==> config.mk <==
export PLATFORM = ihp-sg13g2
export DESIGN_NAME = if_queue
export DESIGN_NICKNAME = d
export VERILOG_FILES = /design/src/rtl/lc3b_types.sv /design/src/rtl/if_queue_ptr.sv /design/src/rtl/if_queue.sv
export SDC_FILE = /design/constraint.sdc
export NUM_CORES = 1
export LEC_CHECK = 0
export BUFFER_PORTS_ARGS = -buffer_cell sg13g2_buf_2
export CAP_MARGIN = 25
export CORE_ASPECT_RATIO = 1.1
export CORE_MARGIN = 20
export CORE_UTILIZATION = 35
export CTS_BUF_LIST = sg13g2_buf_2
export DETAILED_ROUTE_END_ITERATION = 8
export PLACE_DENSITY = 0.53
export SLEW_MARGIN = 20
export SYNTH_ARGS = -nofsm -noshare
export SYNTH_HDL_FRONTEND = slang
export SYNTH_SLANG_ARGS = --single-unit
==> constraint.sdc <==
create_clock -name clk -period 2.4 [get_ports clk]
set_input_delay 0.12 -clock clk [delete_from_list [all_inputs] [get_ports clk]]
set_output_delay 0.12 -clock clk [all_outputs]
set_load 0.05 [all_outputs]
==> src/rtl/lc3b_types.sv <==
// Shared LC-3b pipeline types: the fetch-to-decode instruction packet and
// the default instruction-queue depth.
package lc3b_types;

  localparam int IFQ_DEPTH = 4;

  typedef struct packed {
    logic [15:0] pc;
    logic [15:0] instr;
  } lc3b_ipacket;

endpackage

==> src/rtl/if_queue_ptr.sv <==
// Wrapping queue pointer with increment enable and synchronous clear,
// used for both the read and write side of if_queue.
module if_queue_ptr #(
  parameter int DEPTH = 4,
  parameter int PW    = (DEPTH > 1) ? $clog2(DEPTH) : 1
) (
  input  logic          clk,
  input  logic          rst,
  input  logic          i_clr,
  input  logic          i_inc,
  output logic [PW-1:0] o_ptr
);

  localparam logic [PW-1:0] LAST = PW'(DEPTH - 1);

  logic [PW-1:0] r_ptr;

  // Clear wins over increment; wrap explicitly from the last slot back to 0.
  always_ff @(posedge clk or posedge rst) begin
    if (rst) begin
      r_ptr <= {PW{1'b0}};
    end else if (i_clr) begin
      r_ptr <= {PW{1'b0}};
    end else if (i_inc) begin
      if (r_ptr == LAST) begin
        r_ptr <= {PW{1'b0}};
      end else begin
        r_ptr <= r_ptr + PW'(1);
      end
    end
  end

  assign o_ptr = r_ptr;

endmodule

==> src/rtl/if_queue.sv <==
// Instruction-fetch queue between fetch and decode: DEPTH-entry FIFO with
// flush. Optional same-cycle empty bypass is enabled by IF_QUEUE_BYPASS_EN.
import lc3b_types::*;

module if_queue #(
  parameter int DEPTH = IFQ_DEPTH,
  parameter int PW    = (DEPTH > 1) ? $clog2(DEPTH) : 1,
  parameter int CW    = $clog2(DEPTH + 1)
) (
  input  logic          clk,
  input  logic          rst,
  input  lc3b_ipacket   enq_packet,
  input  logic          enq_valid,
  output logic          enq_ready,
  output lc3b_ipacket   deq_packet,
  output logic          deq_valid,
  input  logic          deq_ready,
  input  logic          flush,
  output logic [CW-1:0] count
);

  lc3b_ipacket   r_mem [DEPTH];
  logic [CW-1:0] r_count;
  logic [PW-1:0] w_rd_ptr;
  logic [PW-1:0] w_wr_ptr;
  logic          w_empty;
  logic          w_full;
  logic          w_bypass;
  logic          w_push;
  logic          w_pop;

  // Handshake decode: flush suppresses both sides; a bypassed packet is never stored.
  always_comb begin
    w_empty = (r_count == {CW{1'b0}});
    w_full  = (r_count == CW'(DEPTH));
`ifdef IF_QUEUE_BYPASS_EN
    w_bypass = w_empty && enq_valid && deq_ready && !flush && !rst;
`else
    w_bypass = 1'b0;
`endif
    w_push = enq_valid && !w_full && !flush && !w_bypass;
    w_pop  = !w_empty && deq_ready && !flush;
  end

  if_queue_ptr #(.DEPTH(DEPTH), .PW(PW)) u_rd_ptr (
    .clk   (clk),
    .rst   (rst),
    .i_clr (flush),
    .i_inc (w_pop),
    .o_ptr (w_rd_ptr)
  );

  if_queue_ptr #(.DEPTH(DEPTH), .PW(PW)) u_wr_ptr (
    .clk   (clk),
    .rst   (rst),
    .i_clr (flush),
    .i_inc (w_push),
    .o_ptr (w_wr_ptr)
  );

  // Packet storage; deliberately not cleared by reset or flush.
  always_ff @(posedge clk) begin
    if (w_push) begin
      r_mem[w_wr_ptr] <= enq_packet;
    end
  end

  // Occupancy tracking.
  always_ff @(posedge clk or posedge rst) begin
    if (rst) begin
      r_count <= {CW{1'b0}};
    end else if (flush) begin
      r_count <= {CW{1'b0}};
    end else if (w_push && !w_pop) begin
      r_count <= r_count + CW'(1);
    end else if (!w_push && w_pop) begin
      r_count <= r_count - CW'(1);
    end
  end

  assign enq_ready  = !w_full;
  assign deq_valid  = (!w_empty && !flush) || w_bypass;
  assign deq_packet = w_bypass ? enq_packet : r_mem[w_rd_ptr];
  assign count      = r_count;

endmodule

* Word-level counts from Yosys, hierarchy flattened
Memory sizes are Yosys's and may differ from the RTL's. Cells that the tools add are included.
Storage, ports and cells: bits in writable memories 128, ROM bits 0, bits in latches 0, word-level logic and storage cells 38, output and inout bits 37, register bits after elaboration 7, bits of input ports 37, memories 1
Memories:
- r_mem | depth 4, bits a word 32, rd ports 1, clocked after memory_dff 0, wr ports 1, line if_queue.sv:22 | lc3b_ipacket r_mem [DEPTH];
Operators by class: reduce and logical (&&, ||, !) cells 16, multipliers 0, multiplexer cells 11, shifts and indexed selects 0, bitwise operators 0, magnitude comparators 0, div/mod/pow operators 0, eq/ne operators 3, add/subtract/negate cells 4
Operator list (count):
- $mux 2 | 6
- $mux 3 | 3
- $logic_and 1x1->1 | 7
- $logic_not 1->1 | 5
- $add 2x1->2 const B | 2
- $eq 2x2->1 const B | 2
- $reduce_bool 2->1 | 2
- $add 3x1->3 const B | 1
- $eq 3x3->1 const B | 1
- $logic_not 3->1 | 1
- $reduce_bool 3->1 | 1
- $sub 3x1->3 const B | 1
- $mux 1 | 2

* Longest topological paths before layout
Gate-level depths: netlist of run 1.
depth in word-level cells 9, gate-level depth with buffers 8, mapped depth without buffers 4

* Hierarchy
A second synthesis of run 1 with hierarchy kept.
Unflattened totals: cell total of the unflattened synthesis 371, area, all modules 11369.0 sq um
Modules (own cells, without submodules):
- if_queue | area each 11027.9 sq um, times used 1, cells an instance 353, seq. area each 6417.5 sq um
- if_queue_ptr | area each 170.6 sq um, times used 2, cells an instance 9, seq. area each 98.0 sq um

* Least setup slack after synthesis of run 1
No wires, ideal clock.
path type register -> register, start point register r_count[0], in the netlist count[0], end point memory r_mem[3][10] (netlist bit), stages on the path, launching flop included 8, period minus slack after synthesis 1.427 ns, required time 2.278 ns, buffers on the path 3, library setup time 0.122 ns, arrival time 1.306 ns, setup slack 0.973 ns, cells stage by stage dfrbpq_1 -> buf_16 -> nand2b_1 -> o21ai_1 -> buf_4 -> nor4_2 -> buf_8 -> mux2_1
Between the ends: cells in the longest elaborated chain, start to end 6
RTL lines:
- start: declaration | line if_queue.sv:23 | logic [CW-1:0] r_count;
- start signal: assignment | line if_queue.sv:71 | r_count <= {CW{1'b0}};
- start signal: assignment | line if_queue.sv:73 | r_count <= {CW{1'b0}};
- start signal: assignment | line if_queue.sv:75 | r_count <= r_count + CW'(1);
- $eq 3x3->1 | line if_queue.sv:35 | w_full = (r_count == CW'(DEPTH));
- $logic_not 1->1 | line if_queue.sv:41 | w_push = enq_valid && !w_full && !flush && !w_bypass;
- $logic_and 1x1->1 (2 in a row) | line if_queue.sv:41
- $mux 1 | line if_queue.sv:63 | if (w_push) begin
- $mux 1 (implied by the code) | line if_queue.sv:64 | r_mem[w_wr_ptr] <= enq_packet;
- end: declaration | line if_queue.sv:22
Every way passes these cells.

==> results.cfg, run 1 <==
[outcome]
outcome = complete, but fails checks
violations = fanout limit

[drt]
drc_errors = 0
wl_metal2_um = 10300
drt-initial-drc-count = 100
drt-total-wl_um = 19200
via_per_inst = 5.49
wl_metal4_um = 74
dr.pass1.iters = 4
drtAntennaViolNets = 0
vias = 3629
dr.max_layer_used = Metal4
routedWlPerCell_um = 29.0
metal3_length_um = 8840

[power_and_ir_drop]
p_clk_share_pct = 15.8
p_comb_share_pct = 17.9
total_power_mw = 6.11
seq_power_share_pct = 66.2
leakage_nw = 1160
powerDensity_nw_per_um2 = 453
p_switching_mw = 1.28
irDropWorstVdd_mv = 2.43
intPower_mw = 4.83
netSwitchingFraction_pct = 20.9

[placed_design]
routabilityCongestion = 0.521
hpwl_um = 13900
place_ws_ps = 710
numPortBuffers = 73

[synthesis]
synth_cell_types = 30
synth_most_common_cell = dfrbpq_1
yosysTopAreaCellShare_pct = 59.5
synthCells = 368
ys_ff_latch = 135
synth.area.top_cells = dfrbpq_1 59%, mux2_1 20%, mux4_1 11%, buf_8 1.5%, buf_16 1.2%
ys_warn_count = 1
syn_area_sq_um = 11100
ys_seq_area_share_pct = 59.5
synth.avg_cell_area_sq_um = 30.2
dominantRegCellSynth = dfrbpq_1
synth_common_cells = 135 x dfrbpq_1, 125 x mux2_1, 32 x mux4_1
yosys.area.top_type = dfrbpq_1

[global_route]
grt_max_degree = 17
grt_pass1_wl_um = 29500
antenna_found_initial = 0
grt_use_total_pct = 5.55
overflow = 0
grt_pass1_vias = 4155

[timing]
fin_crit_ps = 1860
worst_slack_ps = 544
tns_ps = 0
fin_crit_sh_pct = 77.3
drv_slew = 0
setup_viol = 0
worst_pin_slew_ps = 484
drv_fanout = 1
fmax_mhz = 539
relSlewSlack_pct = 80.7
rsz0062_at_grt = false
fin_hold_ws_ps = 72.3
hold_violations = 0
skew_ps = 13.2

[cts]
cts_setup_buffers = 0
cts.sinks = 135
clkTransAtPathRegs_ps = 50
cts_resized = 0
cts_made_buffers = 49
cts_tree = done
cts-root-buf = buf_2
hold_buffers = 33
h-tree-depth = 5
clk_path_buf_depth = 3
clock_latency_ps = 440

[critical_path]
cp_top_family = buffers and inverters
slowest_stage = buf_1
path_max_fanout = 8
path_cells = buf_1, mux4_1, buf_2
path_class = register to primary output
end_kind = primary output
crit_buf_inv = 2
cp.required_ps = 2280
worstSetupStartpointType = register
worstPathArrival_ps = 1740
max_stage_delay_ps = 430

[hold_path]
worstHoldPathType = input pin to register

[floorplanning]
rows = 48
tap_cells = 0
start_util_pct = 36.2
die_y_um = 227
core_area_sq_um = 30700
dieArea_sq_um = 47700
die_w_um = 210
io_pins = 74

[cells_and_area]
synthToLayoutAreaGrowth_pct = 21.3
antenna_cells = 0
layout-drive-gt1-share_pct = 20.3
nets = 693

[job]
cap_viol_max_count = 0
-- power groups by stage --
stage | Sequential [mW] | Combinational, mW | Clock (mW)
final | 4.05 | 1.10 | 0.967
after global placement | 4.09 | 1.06 | 0
after floorplan | 4.01 | 0.857 | 0
after global routing | 4.09 | 1.18 | 1.11
after CTS | 4.06 | 1.11 | 0.994
after detailed placement | 4.10 | 1.07 | 0
-- kinds of logic after synthesis --
family	count (synthesis)	synth area share, %
AOI/OAI and AO/OA	7	0.669
xor gates and xnor gates	3	0.391
buffers and inverters	32	4.62
DFF	135	59.5
muxes	161	32.1
other	1	0.0652
and+or+nand+nor	29	2.74
-- stage by stage --
stage / std cells / instance area [sq um] / utilization, %
after floorplan: 495 / 12000 / -
after global placement: 570 / 12400 / 40.5
after detailed placement: 570 / 12400 / 40.5
after CTS: 659 / 13500 / 43.8
after global routing: 661 / 13500 / 43.9
final: 661 / 13500 / 43.9
-- layout by cell type (no fill, tap or decap), types with 3 or more instances in the layout --
cell type / n
buf_1: 27
buf_2: 125
nor2b_1: 6
dfrbpq_1: 135
mux4_1: 32
inv_1: 11
tiehi: 128
nor2_1: 7
mux2_1: 125
mux2_2: 4
o21ai_1: 3
dlygate4sd3_1: 35
-- routing by layer --
layer | up-vias | global-route usage, %
Metal1 | 1950 | -
Metal2 | 1659 | 13.5
Metal3 | 20 | 9.16
Metal4 | 0 | 0
Metal5 | - | 0
-- worst paths after layout --
path                            cells past startpoint               from            end  slack [ps]
worst max-delay path                                3  u_rd_ptr.o_ptr[0]  deq_packet[1]         540
worst min-delay path                                3              flush   r_mem[3][11]          70
worst max register to register                      6           count[2]   r_mem[1][17]         780
worst min register to register                      1        r_mem[0][9]    r_mem[0][9]         320
max in group asynchronous                           3                rst       count[0]        1950
min in group asynchronous                           3                rst       count[1]         420
-- registers in the layout (all words and copies together) (netlist names) --
name	count
r_mem	128
count	3
u_rd_ptr.o_ptr	2
u_wr_ptr.o_ptr	2
-- cell type report --
class / count / area [sq um]
Sequential cell: 135 / 6610
Clock inverter: 7 / 38.1
Fill cell: 1777 / 17200
Inverter: 4 / 21.8
Tie cell: 128 / 929
Multi-Input combinational cell: 200 / 3990
Clock buffer: 49 / 445
Timing Repair Buffer: 138 / 1460
-- worst register-to-register path, stage delays in order, from the launching register on --
cell	delay, ps
dfrbpq_1	270
nand2b_1	80
o21ai_1	290
or4_2	240
buf_2	160
buf_1	250
mux2_1	220
Power figures use the tool's default switching activity.
==> inputs of run 2 (changes only) <==
- clock period: 2.4 -> 1.86 ns (I/O delays scaled with it)
==> run 2 against run 1 <==
Compared with the run above:
- the run still ends with fanout limit unresolved
- combinational power grew 29%
- first-iteration DRC count rose by 22%
- global-route usage grew 0.092 points
- non-clock buffer count increased by 9
- critical endpoint is now deq_packet[25]
==> results.cfg, run 2 (synthesized netlist as in run 1, its figures left out) <==
[outcome]
outcome = complete, but fails checks
violations = fanout limit

[drt]
dr.pass1.iters = 4
drtAntennaViolNets = 0
vias = 3651
drt-total-wl_um = 19300
drc_errors = 0
via_per_inst = 5.45
routedWlPerCell_um = 28.8
drt-initial-drc-count = 122

[timing]
skew_ps = 17.3
tns_ps = 0
drv_slew = 0
fin_crit_sh_pct = 88.3
worst_pin_slew_ps = 339
setup_viol = 0
fmax_mhz = 609
relSlewSlack_pct = 86.5
fin_crit_ps = 1640
hold_violations = 0
drv_fanout = 1
rsz0062_at_grt = false

[cells_and_area]
layout_commonest_cell = dfrbpq_1
antenna_cells = 0
largest_register_ffs = 128
stdcell_count = 670
regMostFlops = r_mem
nFillCells = 1780
synthToLayoutAreaGrowth_pct = 22.0
nets = 702
layout_common_cells = 135 x dfrbpq_1, 128 x buf_2, 128 x tiehi
layout-drive-gt1-share_pct = 20.4

[critical_path]
crit_start = u_rd_ptr.o_ptr[0]
cp.required_ps = 1770
reg2reg_from = count[2]
end_kind = primary output
worstPathArrival_ps = 1550
path_class = register to primary output
path_max_fanout = 8
worstSetupStartpointType = register

[power_and_ir_drop]
powerDensity_nw_per_um2 = 581
irDropWorstVdd_mv = 3.91
p_switching_mw = 1.65
leakage_nw = 1150
intPower_mw = 6.23
netSwitchingFraction_pct = 20.9
seq_power_share_pct = 66.2
p_comb_share_pct = 18.0
p_clk_share_pct = 15.8

[cts]
cts_setup_buffers = 0
cts_made_buffers = 49
cts_tree = done
clk_path_buf_depth = 3
clkTransAtPathRegs_ps = 60
h-tree-depth = 5
cts_resized = 0
cts.sinks = 135
cts-root-buf = buf_2
clock_latency_ps = 440

[global_route]
grt_pass1_vias = 4220
grt_use_total_pct = 5.64
grt_pass1_wl_um = 30000
grt_max_degree = 17
antenna_found_initial = 0
overflow = 0

[floorplanning]
io_pins = 74
dieArea_sq_um = 47700
core_area_sq_um = 30700
die_y_um = 227
start_util_pct = 36.2
rows = 48
die_w_um = 210
tap_cells = 0

[placed_design]
numPortBuffers = 73
hpwl_um = 14000
dp_cells = 578
routabilityCongestion = 0.519

[job]
cap_viol_max_count = 0

[hold_path]
worstHoldPathType = input pin to register
hp-start = enq_packet[19]
==> run 2: changes by cell type in the layout (fill, tap and decap cells not counted) <==
cell           delta
buf_1             +5
buf_2             +3
dlygate4sd3_1     +1
==> run 2: routing by layer <==
metal,global-route usage (%),routed length (um),part of all wire [%]
Metal2,13.9,10400,54
Metal3,9.19,8770,46
Metal4,0,129,0.67
Metal5,0,0,0
==> run 2: what timing repair did <==
action	in CTS	in global routing
hold endpoints to repair	137	0
hold buffers	36	0
setup endpoints to repair	0	0
==> run 2: final cells by class <==
cell class                 count  area, sq um  area share (%)
clock buffer                  49          445            3.27
clock inverter                 7         38.1           0.281
inverter                       4         21.8           0.160
multi-input combinational    200         3990            29.4
sequential                   135         6610            48.7
tie                          128          929            6.84
timing repair buffer         147         1540            11.3
==> run 2: worst max-delay path, cell delays in order (launching register included) <==
cell      delay, ps
dfrbpq_1        350
buf_1           330
mux4_1          300
buf_2           150
==> run 2: through the flow <==
step	setup WS, ps	total power [mW]	cell area [sq um]	hold slack [ps]	utilization (%)
6_report	217	7.88	13600	235	44.2
5_1_grt	32.1	8.23	13600	169	44.2
4_1_cts	136	7.95	13600	202	44.2
3_5_place_dp	349	6.67	12500	309	40.7
3_3_place_gp	372	6.64	12500	308	40.7
2_1_floorplan	433	6.28	12000	216	-
==> run 2: worst paths after layout <==
kind	to	slack (ps)	depth (start not counted)
max in group asynchronous	u_wr_ptr.o_ptr[0]	1440	3
worst min-delay path	r_mem[1][19]	240	3
worst min register to register	r_mem[2][23]	320	1
min in group asynchronous	count[2]	390	3
worst max-delay path	deq_packet[25]	220	3
worst max register to register	r_mem[1][5]	330	5
==> run 2: power groups by stage <==
stage	Clock [mW]	Combinational [mW]	Sequential, mW
6_report	1.25	1.42	5.21
2_1_floorplan	0	1.11	5.18
4_1_cts	1.28	1.45	5.22
5_1_grt	1.43	1.53	5.27
3_3_place_gp	0	1.37	5.27
3_5_place_dp	0	1.39	5.29
==> inputs of run 3 (changes only) <==
- CTS_BUF_LIST: sg13g2_buf_2 -> sg13g2_buf_4
==> run 3 against run 2 <==
Compared with the run above:
- the run still ends with fanout limit unresolved
- via count shrank 0.22%
- worst setup slack improved by 46 ps
- first-iteration DRC count fell by 11%
- final cell count shrank 0.45%
- critical path depth is the same
- critical path type unchanged
- fmax rose by 2.9%
- largest cell class unchanged
- sequential share of layout area shrank 0.77 points
- highest routed layer unchanged
- clock-buffer cell count unchanged
- global-route usage is essentially flat
- clock skew decreased by 7.6 ps
==> results.cfg, run 3 (synthesized netlist as in run 1, its figures left out) <==
[power_and_ir_drop]
powerDensity_nw_per_um2 = 608
leakage_nw = 1150
total_power_mw = 8.38
irDropWorstVdd_mv = 10.1

[job]
cap_viol_max_count = 0

[cts]
hold_buffers = 33
clock_latency_ps = 390
h-tree-depth = 5
cts_setup_buffers = 0
cts.sinks = 135
cts-root-buf = buf_4
cts_made_buffers = 49
cts_resized = 0
cts_tree = done
clkTransAtPathRegs_ps = 40
clk_path_buf_depth = 3

[drt]
drt-initial-drc-count = 108
metal3_length_um = 8730
drc_errors = 0
via_per_inst = 5.46
vias = 3643
dr.max_layer_used = Metal4
wl_metal2_um = 10400
drt-total-wl_um = 19200
dr.pass1.iters = 4
routedWlPerCell_um = 28.8
drtAntennaViolNets = 0
wl_metal4_um = 119

[critical_path]
rrSetupSlack_ps = 340
r2r_end = r_mem[0][27]
crit_start = u_rd_ptr.o_ptr[0]
cp.required_ps = 1770
path_max_fanout = 8
end_kind = primary output
reg2reg_from = count[2]
endpoint = deq_packet[25]
path_class = register to primary output
worstSetupStartpointType = register
ff2ff_path_depth = 5
worstPathArrival_ps = 1500

[cells_and_area]
nets = 699
final_cell_area_sq_um = 13800
layout-drive-gt1-share_pct = 20.5
largest_register_ffs = 128
layout_common_cells = 135 x dfrbpq_1, 128 x tiehi, 125 x mux2_1
regMostFlops = r_mem
antenna_cells = 0
post-route-util_pct = 44.9
synthToLayoutAreaGrowth_pct = 24.0
layout_commonest_cell = dfrbpq_1

[global_route]
grt_pass1_wl_um = 29900
grt_pass1_vias = 4199
overflow = 0
antenna_found_initial = 0
grt_max_degree = 17
grt_use_total_pct = 5.62

[floorplanning]
die_w_um = 210
io_pins = 74
core_area_sq_um = 30700
start_util_pct = 36.2
die_y_um = 227
rows = 48
tap_cells = 0
dieArea_sq_um = 47700

[hold_path]
worstHoldPathType = input pin to async pin

[placed_design]
routabilityCongestion = 0.519
numPortBuffers = 73
hpwl_um = 14000
post_dp_cell_area_sq_um = 12500

[timing]
fin_hold_ws_ps = 61.5
skew_ps = 9.68
rsz0062_at_grt = false
drv_slew = 0
fmax_mhz = 626
fin_crit_ps = 1600
drv_fanout = 1
worst_pin_slew_ps = 339
fin_crit_sh_pct = 85.8
hold_violations = 0
setup_viol = 0
relSlewSlack_pct = 86.5
tns_ps = 0

[outcome]
outcome = complete, but fails checks
violations = fanout limit
run 3: metal layers:
| metal | vias up | GRT usage [%] |
|---|---|---|
| Metal5 | - | 0 |
| Metal1 | 1978 | - |
| Metal4 | 0 | 0 |
| Metal2 | 1639 | 13.8 |
| Metal3 | 26 | 9.17 |
run 3: per-stage QoR:
stage / worst slack [ps] / cells
3_5_place_dp: 349 / 578
3_3_place_gp: 372 / 578
6_report: 264 / 667
4_1_cts: 194 / 667
5_1_grt: 120 / 667
2_1_floorplan: 433 / 495
run 3: critical path: stages (launching register included):
cell and delay, ps:
dfrbpq_1 340, buf_1 320, mux4_1 300, buf_2 150
run 3: area by class of cell:
cell class                      count  area (sq um)
Timing Repair Buffer              144          1490
Sequential cell                   135          6610
Inverter                            4          21.8
Clock buffer                       49           711
Fill cell                        1757         17000
Clock inverter                      7          38.1
Tie cell                          128           929
Multi-Input combinational cell    200          3990
run 3: where the power goes:
group          internal (mW)  switching [mW]  total, mW
registers               4.97           0.262       5.23
clock network          0.970           0.761       1.73
logic                  0.748           0.669       1.42
total                   6.69            1.69       8.38
run 3: worst min-delay path by stage:
stage | from | to | slack [ps] | cells past startpoint
CTS | enq_valid | count[0] | 40 | 4
global placement | r_mem[3][13] | r_mem[3][13] | 310 | 1
global route | enq_valid | count[0] | 40 | 4
floorplan | flush | count[0] | 220 | 2
detailed placement | r_mem[2][7] | r_mem[2][7] | 310 | 1
finish | rst | count[2] | 60 | 2
